File: config.mk
export PLATFORM = asap7
export DESIGN_NAME = result_prev_element_reader
export DESIGN_NICKNAME = d
export VERILOG_FILES = /design/src/rtl/result_prev_element_reader.sv
export SDC_FILE = /design/constraint.sdc
export NUM_CORES = 1
export LEC_CHECK = 0
export BUFFER_PORTS_ARGS = -buffer_cell BUFx4_ASAP7_75t_R
export CORE_MARGIN = 0.75
export CORE_UTILIZATION = 56
export CORNER = WC
export DETAILED_ROUTE_END_ITERATION = 7
export GPL_TIMING_DRIVEN = 0
export PLACE_DENSITY = 0.81
export REMOVE_ABC_BUFFERS = 1
export SLEW_MARGIN = 20
export SYNTH_ARGS = -nofsm -noshare
export SYNTH_HDL_FRONTEND = slang
export SYNTH_SLANG_ARGS = --single-unit
export TNS_END_PERCENT = 10
File: constraint.sdc
# times in ps, capacitances in fF
create_clock -name clk -period 3060 [get_ports clk]
set_clock_uncertainty 20 [all_clocks]
set_input_delay 306 -clock clk [delete_from_list [all_inputs] [get_ports clk]]
set_output_delay 306 -clock clk [all_outputs]
set_load 2 [all_outputs]
File: src/rtl/result_prev_element_reader.sv
// Snapshot-and-stream reader for the previous-result holding register.
// Optional replay of the held snapshot is enabled by defining RESULT_PREV_READER_REPLAY_EN.
module result_prev_element_reader #(
    parameter int number_of_equations_per_cluster = 9,
    parameter int element_width                   = 32,
    parameter int index_width                     = 4
) (
    input  logic                                                      clk,
    input  logic                                                      rst,
    input  logic                                                      start,
`ifdef RESULT_PREV_READER_REPLAY_EN
    input  logic                                                      replay,
`endif
    input  logic [element_width*number_of_equations_per_cluster-1:0] result_data,
    output logic                                                      busy,
    output logic                                                      out_valid,
    input  logic                                                      out_ready,
    output logic [element_width-1:0]                                  out_data,
    output logic [index_width-1:0]                                    out_index,
    output logic                                                      out_last,
    output logic                                                      done,
    output logic                                                      overrun
);

    // state  | meaning
    // IDLE   | no snapshot being streamed; waiting for start (or replay)
    // STREAM | presenting snapshot element[idx_q] with out_valid high

    localparam int VEC_W = element_width * number_of_equations_per_cluster;
    localparam logic [index_width-1:0] LAST_IDX = index_width'(number_of_equations_per_cluster - 1);

    typedef enum logic {
        IDLE,
        STREAM
    } state_t;

    state_t                   state_q, state_d;
    logic [VEC_W-1:0]         snap_q, snap_d;
    logic [index_width-1:0]   idx_q, idx_d;
    logic                     done_q, done_d;
    logic                     ovr_q, ovr_d;
    logic                     replay_req;
    logic                     xfer;
    logic                     last_xfer;
    logic [element_width-1:0] elem;

`ifdef RESULT_PREV_READER_REPLAY_EN
    assign replay_req = replay;
`else
    assign replay_req = 1'b0;
`endif

    assign xfer      = (state_q == STREAM) && out_ready;
    assign last_xfer = xfer && (idx_q == LAST_IDX);

    always_ff @(posedge clk or posedge rst) begin
        if (rst) begin
            state_q <= IDLE;
            snap_q  <= '0;
            idx_q   <= '0;
            done_q  <= 1'b0;
            ovr_q   <= 1'b0;
        end else begin
            state_q <= state_d;
            snap_q  <= snap_d;
            idx_q   <= idx_d;
            done_q  <= done_d;
            ovr_q   <= ovr_d;
        end
    end

    always_comb begin
        state_d = state_q;
        snap_d  = snap_q;
        idx_d   = idx_q;
        done_d  = 1'b0;
        ovr_d   = 1'b0;
        case (state_q)
            IDLE: begin
                if (start) begin
                    snap_d  = result_data;
                    idx_d   = '0;
                    state_d = STREAM;
                end else if (replay_req) begin
                    idx_d   = '0;
                    state_d = STREAM;
                end
            end
            STREAM: begin
                if (last_xfer) begin
                    done_d = 1'b1;
                    idx_d  = '0;
                    // a request coinciding with the final transfer chains the next stream without a gap
                    if (start) begin
                        snap_d = result_data;
                    end else if (!replay_req) begin
                        state_d = IDLE;
                    end
                end else begin
                    if (xfer) begin
                        idx_d = idx_q + 1'b1;
                    end
                    if (start || replay_req) begin
                        ovr_d = 1'b1;
                    end
                end
            end
            default: state_d = IDLE;
        endcase
    end

    always_comb begin
        elem = '0;
        for (int k = 0; k < number_of_equations_per_cluster; k++) begin
            if (idx_q == index_width'(k)) begin
                elem = snap_q[k*element_width +: element_width];
            end
        end
    end

    assign busy      = (state_q == STREAM);
    assign out_valid = busy;
    assign out_data  = busy ? elem : '0;
    assign out_index = idx_q;
    assign out_last  = busy && (idx_q == LAST_IDX);
    assign done      = done_q;
    assign overrun   = ovr_q;

endmodule

Word level (Yosys, flattened, before mapping)
Cells that the tools add are included.
{"block": "op_classes", "addsub": 1, "eq_ne": 11, "mux": 24, "bitwise_logic": 1, "reduce_logical": 5}
{"op": "$mux W288", "n": 2}
{"op": "$pmux W288 S2", "n": 1}
{"op": "$mux W32", "n": 10}
{"op": "$eq A4 B3 Y1 const B", "n": 4}
{"op": "$mux W4", "n": 3}
{"op": "$eq A4 B2 Y1 const B", "n": 2}
{"op": "$pmux W4 S2", "n": 1}
{"op": "$mux W1", "n": 6}
{"op": "$add A4 B1 Y4 const B", "n": 1}
{"op": "$eq A4 B1 Y1 const B", "n": 1}
{"op": "$eq A4 B4 Y1 const B", "n": 1}
{"op": "$logic_not A4 Y1", "n": 1}
{"op": "$logic_and A1 B1 Y1", "n": 3}
{"op": "$ne A3 B1 Y1 const B", "n": 1}
{"op": "$ne A2 B1 Y1 const B", "n": 1}
{"op": "$ne A2 B2 Y1 const B", "n": 1}
{"op": "$pmux W1 S2", "n": 1}
{"op": "$reduce_and A2 Y1", "n": 1}
{"op": "$not A1 Y1", "n": 1}
{"block": "totals", "register_bits": 295, "in_bits": 292, "out_inout_bits": 41, "wordCells": 47}

Depth between registers and ports, before layout
Gate-level depths: netlist (run 1).
{"block": "depth", "depth_word": 11, "depth_mapped": 9}

Least setup slack after synthesis (run 1)
Ideal clock, no wire load.
{"block": "synth_path", "kind": "reg-to-output", "from": "reg idx_q[3], in the netlist out_index[3]", "to": "out out_data[14]", "t_arrival_ps": 441.9, "required_ps": 2734.0, "path_slack_ps": 2292.1, "stages_incl_launch_ff": 8, "n_path_buf": 3, "path_cell_list": "DFFASRHQNx1 -> BUFx4f -> AND3x1 -> BUFx3 -> OA211x2 -> OR4x1 -> OA211x2 -> BUFx3"}
{"block": "synth_via", "elab_chain_len": 11}
{"element": "from (decl)", "line_no": "39", "text": "logic [index_width-1:0] idx_q, idx_d;"}
{"element": "from (signal assigned)", "line_no": "66", "text": "idx_q <= idx_d;"}
{"element": "$logic_not A4 Y1", "line_no": "115", "text": "if (idx_q == index_width'(k)) begin"}
{"element": "$mux W32 (8 in a row)", "line_no": "115"}
{"element": "$mux W32 (*)", "line_no": "115"}
{"element": "$mux W32 (*)", "line_no": "123", "text": "assign out_data = busy ? elem : '0;"}
{"element": "to (decl)", "line_no": "18", "text": "output logic [element_width-1:0] out_data,"}
Every way passes the cells marked *; elsewhere a longest branch is shown, timed or not.

Worst setup path in the final report (run 1)
{"block": "layout_path", "from": "reg idx_q[3], in the netlist out_index[3]", "to": "out out_data[16]"}
The elaborated chain is that of the path after synthesis.

==> results by group, run 1 <==
Die
  – Cell row count: 74
  – Core Region: 402 um^2
  – Vertical die dimension: 21.7 um
  – Starting utilization of the core area: 56.7%
  – Overall die width: 21.7 um
  – Die Area: 471 um^2
  – Number of top-level design ports: 333

Pwr
  – Total chip power: 546 uW
  – Leak pwr: 3.06 uW
  – Highest ir drop seen on vdd: 721 uV
  – Total power per unit cell area: 1890 nW/um^2

Status
  – Run status: complete, no violations

Synth
  – Synthesized instance count: 1449
  – Area share of the largest cell type after synthesis: 49.0%
  – Sequential share of the synthesized area: 49.0%
  – Post-synthesis instance area: 228 um^2
  – Cell type with the highest aggregate area in the netlist: DFFASRHQNx1_ASAP7_75t_R
  – Top area cells in the synthesized netlist: DFFASRHQNx1_ASAP7_75t_R 49%, OA21x2_ASAP7_75t_R 14%, NAND2x1_ASAP7_75t_R 13%
  – Count of different cell masters after synthesis: 33
  – Yosys reg bits: 295
  – Synth Warn #: 1
  – Synthesized area divided by synthesized cell count: 0.158 um^2

Clocking
  – Clock slew seen by the registers of the worst setup and hold paths: 23 ps
  – Worst-Skew Late Latency: 144 ps
  – Number of sinks on the clock net: 295
  – Setup bufs post-CTS: 0
  – Quantity of hold-fixing buffers added after cts: 0
  – Total clock buffers created by CTS: 38
  – Number of buffers on the longest clock path: 3
  – Maximum level of the CTS H-tree: 2
  – CTS tree: done
  – Buffer cell driving the clock tree root: BUFx4_ASAP7_75t_R
  – Number of cells upsized or downsized after cts: 0

Min path
  – End point of the most critical hold path: snap_q[49]
  – Hold path depth: 2
  – Worst min-delay path class: reg2reg
  – Worst hold start: snap_q[49]

Placement
  – Detailed-placement wirelength estimate: 4050 um
  – Port Buffer Count: 332
  – Pre-CTS setup slack: 2068 ps
  – Placer's final routability congestion estimate: 0.560
  – Cell area after placement: 279 um^2
  – Cells after DPL: 2181

STA
  – Least setup slack across all paths after layout: 1909 ps
  – Max-Slew Margin vs Limit: 26.0%
  – Setup repair after global routing missed its margin: false
  – Fraction of the cycle the final worst path needs: 37.6%
  – Shortest clock period the worst path allows after layout: 1151 ps
  – Slew @ Worst Pin: 237 ps
  – Hold Vio Cnt, Final: 0
  – Final-report setup violation count: 0
  – Peak clock frequency supported by timing: 869 MHz
  – Pins over their slew limit: 0

Cells and area
  – Number of inserted filler cells in the final layout: 2012
  – Fraction of final layout cells sized beyond drive strength 1: 45.8%
  – Commonest cells after routing, fill and taps aside: 337 x BUFx4_ASAP7_75t_R, 334 x NAND2x1_ASAP7_75t_R, 306 x OA21x2_ASAP7_75t_R, 295 x DFFASRHQNx1_ASAP7_75t_R, 295 x TIEHIx1_ASAP7_75t_R
  – Most common cell after layout, fill and taps aside: BUFx4_ASAP7_75t_R
  – Area added between synthesis and finish: 26.3%
  – Area of all placed cells without fillers: 288 um^2
  – Non-Filler Instances: 2243
  – Number of antenna cells inserted: 0
  – Combined flip-flop and latch cell area: 112 um^2
  – Area occupied by multi-input gates: 96.8 um^2
  – Final-stage net count: 2365

Flow run
  – Maximum capacitance violations: 0

Routing
  – DRC violation count after routing: 0
  – Per-cell routed wire length: 2.40 um
  – Detailed Route Iter0 Violations: 448
  – Number of vias per cell after detailed routing: 7.30
  – Total detailed-routing wirelength: 5380 um
  – Pre-Repair DR Iteration Count: 4
  – Total via count in the routed design: 16400
  – Remaining antenna violation count: 0

Worst setup path
  – Worst flop-to-flop path startpoint: out_index[0]
  – Setup slack, reg-to-reg: 2194 ps
  – CP arrival: 825 ps
  – CP Max Fanout: 16
  – Cells on worst reg2reg path: 15
  – Data required time of the critical path: 2734 ps
  – Sort of element at the end of the critical path: output port
  – Startpoint type of the worst setup path: flop
  – Setup Crit Path Kind: reg2out
  – Worst r2r dst: snap_q[144]

GRT
  – Vias in the first global route: 15500
  – Largest net degree at the start of global routing: 33
  – Wire length of the first global-routing pass: 8390 um
  – Grt ovf: 0
  – Global-route usage over all layers: 13.8%
cells in the mapped netlist:
| library cell | count |
|---|---|
| OA222x2_ASAP7_75t_R | 10 |
| AOI21x1_ASAP7_75t_R | 17 |
| XNOR2x2_ASAP7_75t_R | 2 |
| AND3x1_ASAP7_75t_R | 9 |
| NAND2x2_ASAP7_75t_R | 3 |
| DFFASRHQNx1_ASAP7_75t_R | 295 |
| OA21x2_ASAP7_75t_R | 306 |
| AND4x1_ASAP7_75t_R | 1 |
| TIEHIx1_ASAP7_75t_R | 1 |
| OR3x2_ASAP7_75t_R | 1 |
| NOR2x1_ASAP7_75t_R | 6 |
| OAI22x1_ASAP7_75t_R | 14 |
| OR2x2_ASAP7_75t_R | 19 |
| OA211x2_ASAP7_75t_R | 59 |
| OR3x1_ASAP7_75t_R | 11 |
| NAND2x1_ASAP7_75t_R | 334 |
| AO32x1_ASAP7_75t_R | 1 |
| AOI221x1_ASAP7_75t_R | 13 |
| OA22x2_ASAP7_75t_R | 32 |
| AND5x1_ASAP7_75t_R | 1 |
| INVx1_ASAP7_75t_R | 61 |
| BUFx4f_ASAP7_75t_R | 7 |
| BUFx6f_ASAP7_75t_R | 5 |
| OR4x1_ASAP7_75t_R | 35 |
| OA221x2_ASAP7_75t_R | 2 |
| BUFx12f_ASAP7_75t_R | 29 |
| BUFx2_ASAP7_75t_R | 39 |
| AOI211x1_ASAP7_75t_R | 3 |
| AND2x2_ASAP7_75t_R | 29 |
| OA33x2_ASAP7_75t_R | 2 |
| INVx2_ASAP7_75t_R | 3 |
| BUFx3_ASAP7_75t_R | 55 |
| AO21x1_ASAP7_75t_R | 44 |
worst max-delay path by stage:
stage	from	to	slack [ps]	cells past startpoint
floorplan	out_index[0]	snap_q[0]	-1041	4
global placement	out_index[0]	snap_q[79]	-1828	4
detailed placement	out_index[3]	out_data[16]	2068	6
CTS	out_index[3]	out_data[16]	1909	6
global route	out_index[3]	out_data[16]	1873	6
finish	out_index[3]	out_data[16]	1909	6
area by class of cell:
type / count / share of cell area [%]
tie cells: 295 / 4.47
multi-input cells: 954 / 33.6
repair buffers: 425 / 17.5
clock buffers: 60 / 3.13
well taps: 148 / 1.50
inverters: 64 / 1.02
clock inverters: 2 / 0.0506
flip-flops and latches: 295 / 38.8
critical path, cell delays in order (launching register included):
cell                     delay (ps)
DFFASRHQNx1_ASAP7_75t_R         174
NAND2x2_ASAP7_75t_R             110
NOR2x1_ASAP7_75t_R              122
OA211x2_ASAP7_75t_R             103
OR4x1_ASAP7_75t_R                60
OA211x2_ASAP7_75t_R              57
BUFx4_ASAP7_75t_R                45
layer usage:
metal | vias to the layer above | GRT usage, % | routed length [um]
M7 | - | 0 | 0
M6 | 0 | 0 | 0
M5 | 0 | 4.55 | 262
M4 | 242 | 5.56 | 799
M3 | 1315 | 26.7 | 2530
M2 | 8923 | 31.8 | 1790
M1 | 5895 | - | -
registers in the layout, summed over array words and instances (netlist names):
name,cells
snap_q,288
out_index,4
busy,1
done,1
overrun,1
cell families after synthesis:
family,count (synthesis),synth area share [%]
XOR/XNOR,2,0.140
AO/OA/AOI/OAI,503,24.7
buffers and inverters,199,8.61
other,1,0.0192
flip-flops,295,49.0
AND/OR/NAND/NOR,449,17.5
metrics by stage:
| stage | hold WS, ps | utilization (%) | TNS (ps) |
|---|---|---|---|
| floorplan | 78.4 | - | -299708 |
| global placement | 80.6 | 65.2 | -519414 |
| detailed placement | 80.6 | 69.4 | 0 |
| CTS | 81.4 | 71.7 | 0 |
| global route | 84.9 | 71.7 | 0 |
| finish | 80.9 | 71.7 | 0 |
report_power, final:
group          switching [uW]  internal, uW  total (uW)
registers                34.2           163         198
clock network            31.0          43.2        74.3
logic                     109           162         274
No activity file was read; power rests on OpenSTA's default activity.
==> run 2: changes to the inputs <==
Settings changed: ABC_AREA set to 1, CORE_UTILIZATION 56 to 53, PLACE_DENSITY 0.81 to 0.79.
Clock period 3060 ps to 1029 ps, I/O delays scaled along.
==> run 2 against run 1 <==
  * Cell area rose by 37%
  * Non-clock buffer count up 267
  * Power grew to 3.1 times the previous value
  * Clock-buffer cell count down 33
  * Via count increased by 33%
  * Worst hold slack worse by 78 ps
  * Critical path depth grew 11
  * Routed wire length up 30%
  * Critical path type is now reg2reg
  * Largest cell class is now multi-input gates
==> results by group, run 2 <==
Cells and area
  – Fraction of final layout cells sized beyond drive strength 1: 24.8% (-21 points)
  – Flip-flop count of the largest register, all copies and words added: 288 (unchanged)
  – Number of antenna cells inserted: 0 (unchanged)
  – Most common cell after layout, fill and taps aside: NAND3x1_ASAP7_75t_R
  – Commonest cells after routing, fill and taps aside: 512 x NAND3x1_ASAP7_75t_R, 331 x BUFx4_ASAP7_75t_R, 327 x NAND2x1_ASAP7_75t_R, 322 x OAI21x1_ASAP7_75t_R
  – Area occupied by multi-input gates: 165 um^2 (+71%)
  – Area of all placed cells without fillers: 395 um^2 (+37%)
  – Combined flip-flop and latch cell area: 112 um^2 (unchanged)
  – Non-Filler Instances: 3130 (+40%)
  – Number of inserted filler cells in the final layout: 2541 (+26%)
  – Largest Register: snap_q
  – Final-stage net count: 3236 (+37%)
  – Area added between synthesis and finish: 29.2%

STA
  – Shortest clock period the worst path allows after layout: 986 ps
  – Max-Slew Margin vs Limit: 50.6% (+25 points)
  – Least setup slack across all paths after layout: 43.3 ps (-1866 ps)
  – Slew @ Worst Pin: 158 ps (-78.7 ps)
  – Final-report setup violation count: 0 (unchanged)
  – Pins over their slew limit: 0 (unchanged)
  – Hold Vio Cnt, Final: 0 (unchanged)
  – Peak clock frequency supported by timing: 1010 MHz
  – Setup repair after global routing missed its margin: false
  – Fraction of the cycle the final worst path needs: 95.8%

Placement
  – Port Buffer Count: 332 (unchanged)
  – Detailed-placement wirelength estimate: 5330 um (+31%)
  – Placer's final routability congestion estimate: 0.540 (-3.5%)
  – Cell area after placement: 376 um^2 (+35%)
  – Pre-CTS setup slack: 93.2 ps (-1975 ps)
  – Cells after DPL: 2944 (+35%)

Die
  – Cell row count: 88 (+19%)
  – Core Region: 570 um^2 (+42%)
  – Vertical die dimension: 25.5 um (+18%)
  – Overall die width: 25.5 um (+18%)
  – Number of top-level design ports: 333 (unchanged)
  – Die Area: 651 um^2 (+38%)
  – Starting utilization of the core area: 53.7% (-3.1 points)

Worst setup path
  – Setup Crit Path Kind: reg2reg
  – Data required time of the critical path: 1103 ps (-1631 ps)
  – CP arrival: 1060 ps (+235 ps)
  – Startpoint type of the worst setup path: flop
  – Sort of element at the end of the critical path: flop
  – CP Max Fanout: 63 (+47)

GRT
  – Grt ovf: 0 (unchanged)
  – Largest net degree at the start of global routing: 64 (+94%)
  – Wire length of the first global-routing pass: 11000 um (+31%)
  – Vias in the first global route: 20700 (+34%)
  – Global-route usage over all layers: 13.0% (-0.83 points)

Clocking
  – CTS tree: done
  – Worst-Skew Late Latency: 126 ps (-18 ps)
  – Number of buffers on the longest clock path: 3 (unchanged)
  – Clock slew seen by the registers of the worst setup and hold paths: 24 ps (about the same)
  – Setup bufs post-CTS: 0 (unchanged)
  – Total clock buffers created by CTS: 19 (-50%)
  – Number of sinks on the clock net: 295 (unchanged)
  – Maximum level of the CTS H-tree: 1 (-1)
  – Buffer cell driving the clock tree root: BUFx8_ASAP7_75t_R
  – Number of cells upsized or downsized after cts: 0 (unchanged)

Routing
  – Total via count in the routed design: 21800 (+33%)
  – Detailed Route Iter0 Violations: 389 (-13%)
  – Number of vias per cell after detailed routing: 6.98 (-4.4%)
  – DRC violation count after routing: 0 (unchanged)
  – Per-cell routed wire length: 2.23 um (-7.0%)
  – Pre-Repair DR Iteration Count: 4 (unchanged)
  – Remaining antenna violation count: 0 (unchanged)
  – Total detailed-routing wirelength: 6990 um (+30%)

Pwr
  – Highest ir drop seen on vdd: 1640 uV (+130%)
  – Combinational Power Share: 57.3% (+7.2 points)
  – Leak pwr: 3.92 uW (+28%)
  – Net Sw Power: 728 uW (+320%)
  – Switching fraction of total power: 42.9% (+11 points)
  – Internal power summed over all cells: 967 uW (+160%)
  – Clock share of power: 12.0% (-1.6 points)
  – Total power per unit cell area: 4300 nW/um^2 (+130%)
  – Flop pwr share: 30.7% (-5.6 points)

Synth
  – Most instantiated library cell after synthesis: NAND3x1_ASAP7_75t_R
  – Share of the synthesized area in compound gates (AO/OA/AOI/OAI): 14.6% (-10 points)
  – Yosys reg bits: 295 (unchanged)
  – Synthesized-area fraction occupied by xor and xnor cells: 0% (-0.14 points)
  – Synth Warn #: 1 (unchanged)
  – Synthesized instance count: 2128 (+47%)
  – Synth top cells by count: 512 x NAND3x1_ASAP7_75t_R, 327 x NAND2x1_ASAP7_75t_R, 322 x OAI21x1_ASAP7_75t_R, 298 x INVx1_ASAP7_75t_R, 295 x DFFASRHQNx1_ASAP7_75t_R
  – Count of different cell masters after synthesis: 26 (-21%)
  – Sequential share of the synthesized area: 36.6% (-12 points)
  – Arithmetic-cell share of the synthesized area counting full adders, half adders and majority gates: 0% (unchanged)
  – Main flop type after synthesis: DFFASRHQNx1_ASAP7_75t_R
  – Post-synthesis instance area: 306 um^2 (+34%)
  – Top area cells in the synthesized netlist: DFFASRHQNx1_ASAP7_75t_R 37%, NAND3x1_ASAP7_75t_R 27%, OAI21x1_ASAP7_75t_R 12%
  – Area share of the largest cell type after synthesis: 36.6% (-12 points)
  – Largest family of logic cells by synthesized area: simple AND/OR/NAND/NOR gates
  – Fraction of synthesis flops using an asynchronous set or reset pin: 100% (unchanged)
  – Synthesized area divided by synthesized cell count: 0.144 um^2 (-8.8%)
  – Cell type with the highest aggregate area in the netlist: DFFASRHQNx1_ASAP7_75t_R
  – Area fraction in and, or, nand and nor cells after synthesis: 39.4% (+22 points)

Min path
  – Worst min-delay path class: in2reg

Status
  – Run status: complete, no violations

Flow run
  – Maximum capacitance violations: 0 (unchanged)
run 2: cell types whose count changed in the layout (fill, tap and decap cells not counted), sizes merged, moves of 18 or more:
cell   change
NOR2      +67
OAI21    +322
OA22      -32
AND2      -27
INV      +238
NAND3    +513
OA21     -305
OR2       -18
AND3      +23
BUF      +234
OR4       -35
OA211     -58
run 2: cell type report:
cell class	count	area share [%]
Clock inverter	4	0.0775
Clock buffer	27	1.73
Timing Repair Buffer	692	20.1
Tap cell	176	1.30
Tie cell	295	3.27
Inverter	300	3.39
Multi-Input combinational cell	1341	41.9
Sequential cell	295	28.3
run 2: per-stage QoR:
stage	total power [uW]	hold WS, ps	util, %	TNS, ps
after floorplan	1330	71.7	-	-1695020
after global routing	1760	-1.21	69.3	0
after global placement	1550	73.6	60.1	-2345900
after CTS	1700	0.0277	68.8	0
after detailed placement	1490	74.7	66.1	0
final	1700	3.20	69.3	0
run 2: path summary, 6_finish.rpt:
kind | start | to | slack (ps) | depth (start not counted)
worst max-delay path | out_index[0] | snap_q[48] | 43 | 17
worst min-delay path | result_data[36] | snap_q[36] | 3 | 3
worst max register to register | out_index[0] | snap_q[48] | 43 | 17
worst min register to register | snap_q[231] | snap_q[231] | 75 | 3
max in group asynchronous | rst | snap_q[109] | 707 | 8
min in group asynchronous | rst | snap_q[252] | 34 | 4
run 2: worst max-delay path, stage by stage, from the launching register on:
cell and delay (ps):
DFFASRHQNx1_ASAP7_75t_R 133, AND2x2_ASAP7_75t_R 83, NAND3x2_ASAP7_75t_R 43, BUFx6f_ASAP7_75t_R 49
OAI21x1_ASAP7_75t_R 44, BUFx6f_ASAP7_75t_R 48, BUFx6f_ASAP7_75t_R 33, BUFx4f_ASAP7_75t_R 37
BUFx4f_ASAP7_75t_R 39, BUFx6f_ASAP7_75t_R 35, BUFx4f_ASAP7_75t_R 38, BUFx4f_ASAP7_75t_R 40
BUFx6f_ASAP7_75t_R 34, INVx11_ASAP7_75t_R 22, BUFx24_ASAP7_75t_R 51, BUFx24_ASAP7_75t_R 77
OAI21x1_ASAP7_75t_R 29, NAND2x1_ASAP7_75t_R 20
run 2: cell families after synthesis:
| kind of cell | Yosys count |
|---|---|
| and+or+nand+nor | 949 |
| buffers and inverters | 491 |
| AOI/OAI and AO/OA | 392 |
| DFF | 295 |
| other | 1 |
run 2: per-layer routing:
| layer | wire (um) | global-route usage, % | vias to the layer above |
|---|---|---|---|
| M7 | 0 | 0 | - |
| M4 | 826 | 2.24 | 239 |
| M6 | 0 | 0 | 2 |
| M3 | 3590 | 27.5 | 1472 |
| M2 | 2370 | 31.4 | 11900 |
| M1 | - | - | 8178 |
| M5 | 198 | 2.16 | 2 |
run 2: timing repair:
action,in CTS,in global routing
hold buffers,112,43
setup endpoints to repair,0,0
hold endpoints to repair,117,43
run 2: power by group through the flow:
stage / clock [uW] / combinational, uW / sequential [uW]
floorplan: 0 / 804 / 525
global placement: 0 / 1020 / 532
detailed placement: 0 / 965 / 527
CTS: 207 / 974 / 521
global route: 215 / 1020 / 528
finish: 205 / 973 / 521
==> run 3: changes to the inputs <==
Settings changed: BUFFER_PORTS_ARGS -buffer_cell BUFx4_ASAP7_75t_R to unset, CORE_UTILIZATION 53 to 56, DONT_BUFFER_PORTS set to 1, HOLD_SLACK_MARGIN set to 5.0, PLACE_DENSITY 0.79 to 0.77.
==> run 3 against run 2 <==
  * Sequential share of layout area grew 0.15 points
  * Worst hold slack gained 9.6 ps
  * Global-route usage grew 1.3 points
  * Die area shrank 5.0%
  * Setup slack lost 19 ps
  * Maximum frequency shrank 1.9%
  * First-iteration DRC count grew 15%
  * Register-to-register slack lost 19 ps
  * Power shrank 2.4%
  * Largest power group unchanged
==> results by group, run 3 (same netlist as run 2, synthesis figures left out) <==
Status
  – Run status: complete, no violations

Cells and area
  – Fraction of final layout cells sized beyond drive strength 1: 27.4% (+2.5 points)
  – Final-stage net count: 3334 (+3.0%)
  – Most common cell after layout, fill and taps aside: BUFx2_ASAP7_75t_R
  – Commonest cells after routing, fill and taps aside: 594 x BUFx2_ASAP7_75t_R, 512 x NAND3x1_ASAP7_75t_R, 326 x NAND2x1_ASAP7_75t_R, 322 x OAI21x1_ASAP7_75t_R
  – Final cell utilization of the core: 72.5% (+3.2 points)
  – Area of all placed cells without fillers: 393 um^2 (-0.54%)
  – Largest Register: snap_q
  – Area added between synthesis and finish: 28.5%
  – Number of inserted filler cells in the final layout: 2040 (-20%)
  – Number of antenna cells inserted: 0 (unchanged)
  – Flip-flop count of the largest register, all copies and words added: 288 (unchanged)

Worst setup path
  – Cell at the slowest stage of the critical path: DFFASRHQNx1_ASAP7_75t_R
  – Setup slack, reg-to-reg: 24 ps (-19 ps)
  – CP arrival: 1078 ps (+19 ps)
  – Cells on worst reg2reg path: 22 (+5)
  – Sequence of cells on the critical path: BUFx6f -> BUFx4f -> INVx4 -> NAND2x2 -> OAI21x1 -> BUFx2 -> BUFx6f -> BUFx4f -> BUFx4f -> BUFx4f -> BUFx6f -> BUFx4f -> BUFx4f -> BUFx4f -> BUFx4f -> BUFx4f -> BUFx4f -> BUFx4f -> BUFx4f -> NAND3x1 -> BUFx2 -> NAND2x1
  – CP max stage delay: 99 ps (-33 ps)
  – Most numerous cell on the critical path: BUFx4f_ASAP7_75t_R
  – Startpoint type of the worst setup path: flop
  – Worst r2r dst: snap_q[115]
  – Setup Crit Path Kind: reg2reg
  – Worst flop-to-flop path startpoint: busy
  – Sort of element at the end of the critical path: flop
  – CP Max Fanout: 7 (-89%)
  – Data required time of the critical path: 1102 ps (about the same)

Die
  – Number of top-level design ports: 333 (unchanged)
  – Cell row count: 86 (-2.3%)
  – Overall die width: 24.9 um (-2.6%)
  – Starting utilization of the core area: 56.4% (+2.8 points)
  – Core Region: 542 um^2 (-4.9%)
  – Vertical die dimension: 24.9 um (-2.6%)
  – Die Area: 618 um^2 (-5.0%)

GRT
  – Largest net degree at the start of global routing: 124 (+94%)
  – Grt ovf: 0 (unchanged)
  – Global-route usage over all layers: 14.3% (+1.3 points)
  – Vias in the first global route: 21500 (+3.6%)
  – Wire length of the first global-routing pass: 11400 um (+4.0%)

STA
  – Setup repair after global routing missed its margin: false
  – Final-report setup violation count: 0 (unchanged)
  – Fraction of the cycle the final worst path needs: 97.7% (+1.9 points)
  – Hold Vio Cnt, Final: 0 (unchanged)
  – Max-Slew Margin vs Limit: 8.48% (-42 points)
  – Slew @ Worst Pin: 293 ps (+135 ps)
  – Shortest clock period the worst path allows after layout: 1005 ps (+19.2 ps)
  – Final total negative setup slack: 0 ps (unchanged)
  – Least setup slack across all paths after layout: 24.1 ps (-19.2 ps)
  – Pins over their slew limit: 0 (unchanged)
  – Peak clock frequency supported by timing: 995 MHz (-1.9%)
  – Worst hold slack across all endpoints: 12.8 ps (+9.59 ps)

Clocking
  – Maximum level of the CTS H-tree: 1 (unchanged)
  – Number of buffers on the longest clock path: 3 (unchanged)
  – Clock slew seen by the registers of the worst setup and hold paths: 24 ps (about the same)
  – CTS tree: done
  – Buffer cell driving the clock tree root: BUFx8_ASAP7_75t_R
  – Worst-Skew Late Latency: 124 ps (-2 ps)
  – Number of sinks on the clock net: 295 (unchanged)
  – Total clock buffers created by CTS: 19 (unchanged)

Min path
  – Worst min-delay path class: in2reg
  – End point of the most critical hold path: snap_q[104]
  – Hold path depth: 4 (+1)
  – Worst hold start: result_data[104]

Routing
  – Number of vias per cell after detailed routing: 7.11 (+1.9%)
  – Remaining antenna violation count: 0 (unchanged)
  – Wire length on M2: 2300 um (-2.6%)
  – Total via count in the routed design: 22900 (+5.0%)
  – Routed M4 length: 1010 um (+22%)
  – Detailed Route Iter0 Violations: 448 (+15%)
  – Total M3 wirelength after detailed routing: 3860 um (+7.3%)
  – DRC violation count after routing: 0 (unchanged)
  – Total detailed-routing wirelength: 7420 um (+6.2%)
  – Pre-Repair DR Iteration Count: 6 (+2)
  – Per-cell routed wire length: 2.30 um (+3.0%)

Placement
  – Placer's final routability congestion estimate: 0.552 (+2.1%)
  – Cell area after placement: 342 um^2 (-9.1%)
  – Port Buffer Count: 0 (-100%)
  – Detailed-placement wirelength estimate: 5080 um (-4.7%)
  – Pre-CTS setup slack: -124 ps (-217 ps)

Pwr
  – Highest ir drop seen on vdd: 1710 uV (+4.1%)
  – Total power per unit cell area: 4220 nW/um^2 (-1.9%)
  – Leak pwr: 3.92 uW (-0.19%)

Flow run
  – Maximum capacitance violations: 0 (unchanged)
## run 3: metrics by stage
step / std cells / total power (uW)
2_1_floorplan: 2231 / 1330
3_3_place_gp: 2403 / 1460
6_report: 3225 / 1660
4_1_cts: 3166 / 1640
3_5_place_dp: 2603 / 1410
5_1_grt: 3225 / 1720
## run 3: layer usage
layer  share of wire (%)  up-vias  GRT usage [%]
M7                     0        -              0
M6                     0        0              0
M5                   3.3        2           2.70
M4                    14      253           3.06
M3                    52     1802           30.8
M2                    31    12500           33.0
M1                     -     8375              -
## run 3: cell type report
cell class,count,area [um^2],area share (%)
multi-input combinational,1341,165,42.1
sequential,295,112,28.5
timing repair buffer,790,77.0,19.6
inverter,300,13.4,3.42
tie,295,12.9,3.28
clock buffer,28,6.88,1.75
tap,172,5.02,1.28
clock inverter,4,0.306,0.0779
## run 3: critical path, delay by kind of cell (launching register included)
family          cells  cell delay, ps
compound gates      1              33
buf+inv            18             735
flops               1              99
simple gates        3              66
## run 3: power breakdown
part / switching [uW] / total, uW / internal (uW)
combinational: 585 / 931 / 343
clock: 96.4 / 206 / 109
sequential: 52.5 / 520 / 467
## run 3: worst max-delay path by stage
stage                     slack [ps]          from     endpoint
after global placement         -6792  out_index[0]  snap_q[127]
after floorplan                -5243  out_index[0]    snap_q[0]
after detailed placement        -124          busy  snap_q[273]
after global routing             0.2          busy  snap_q[115]
final                             24          busy  snap_q[115]
after CTS                          7  out_index[0]  snap_q[273]
## run 3: repair_timing
item                                    in CTS  in global routing
hold buffers                               529                 51
endpoints found under the setup margin      27                 17
pin swaps                                    1                  0
setup buffers                                2                  8
endpoints found under the hold margin      366                 29
resized for setup                            3                  2
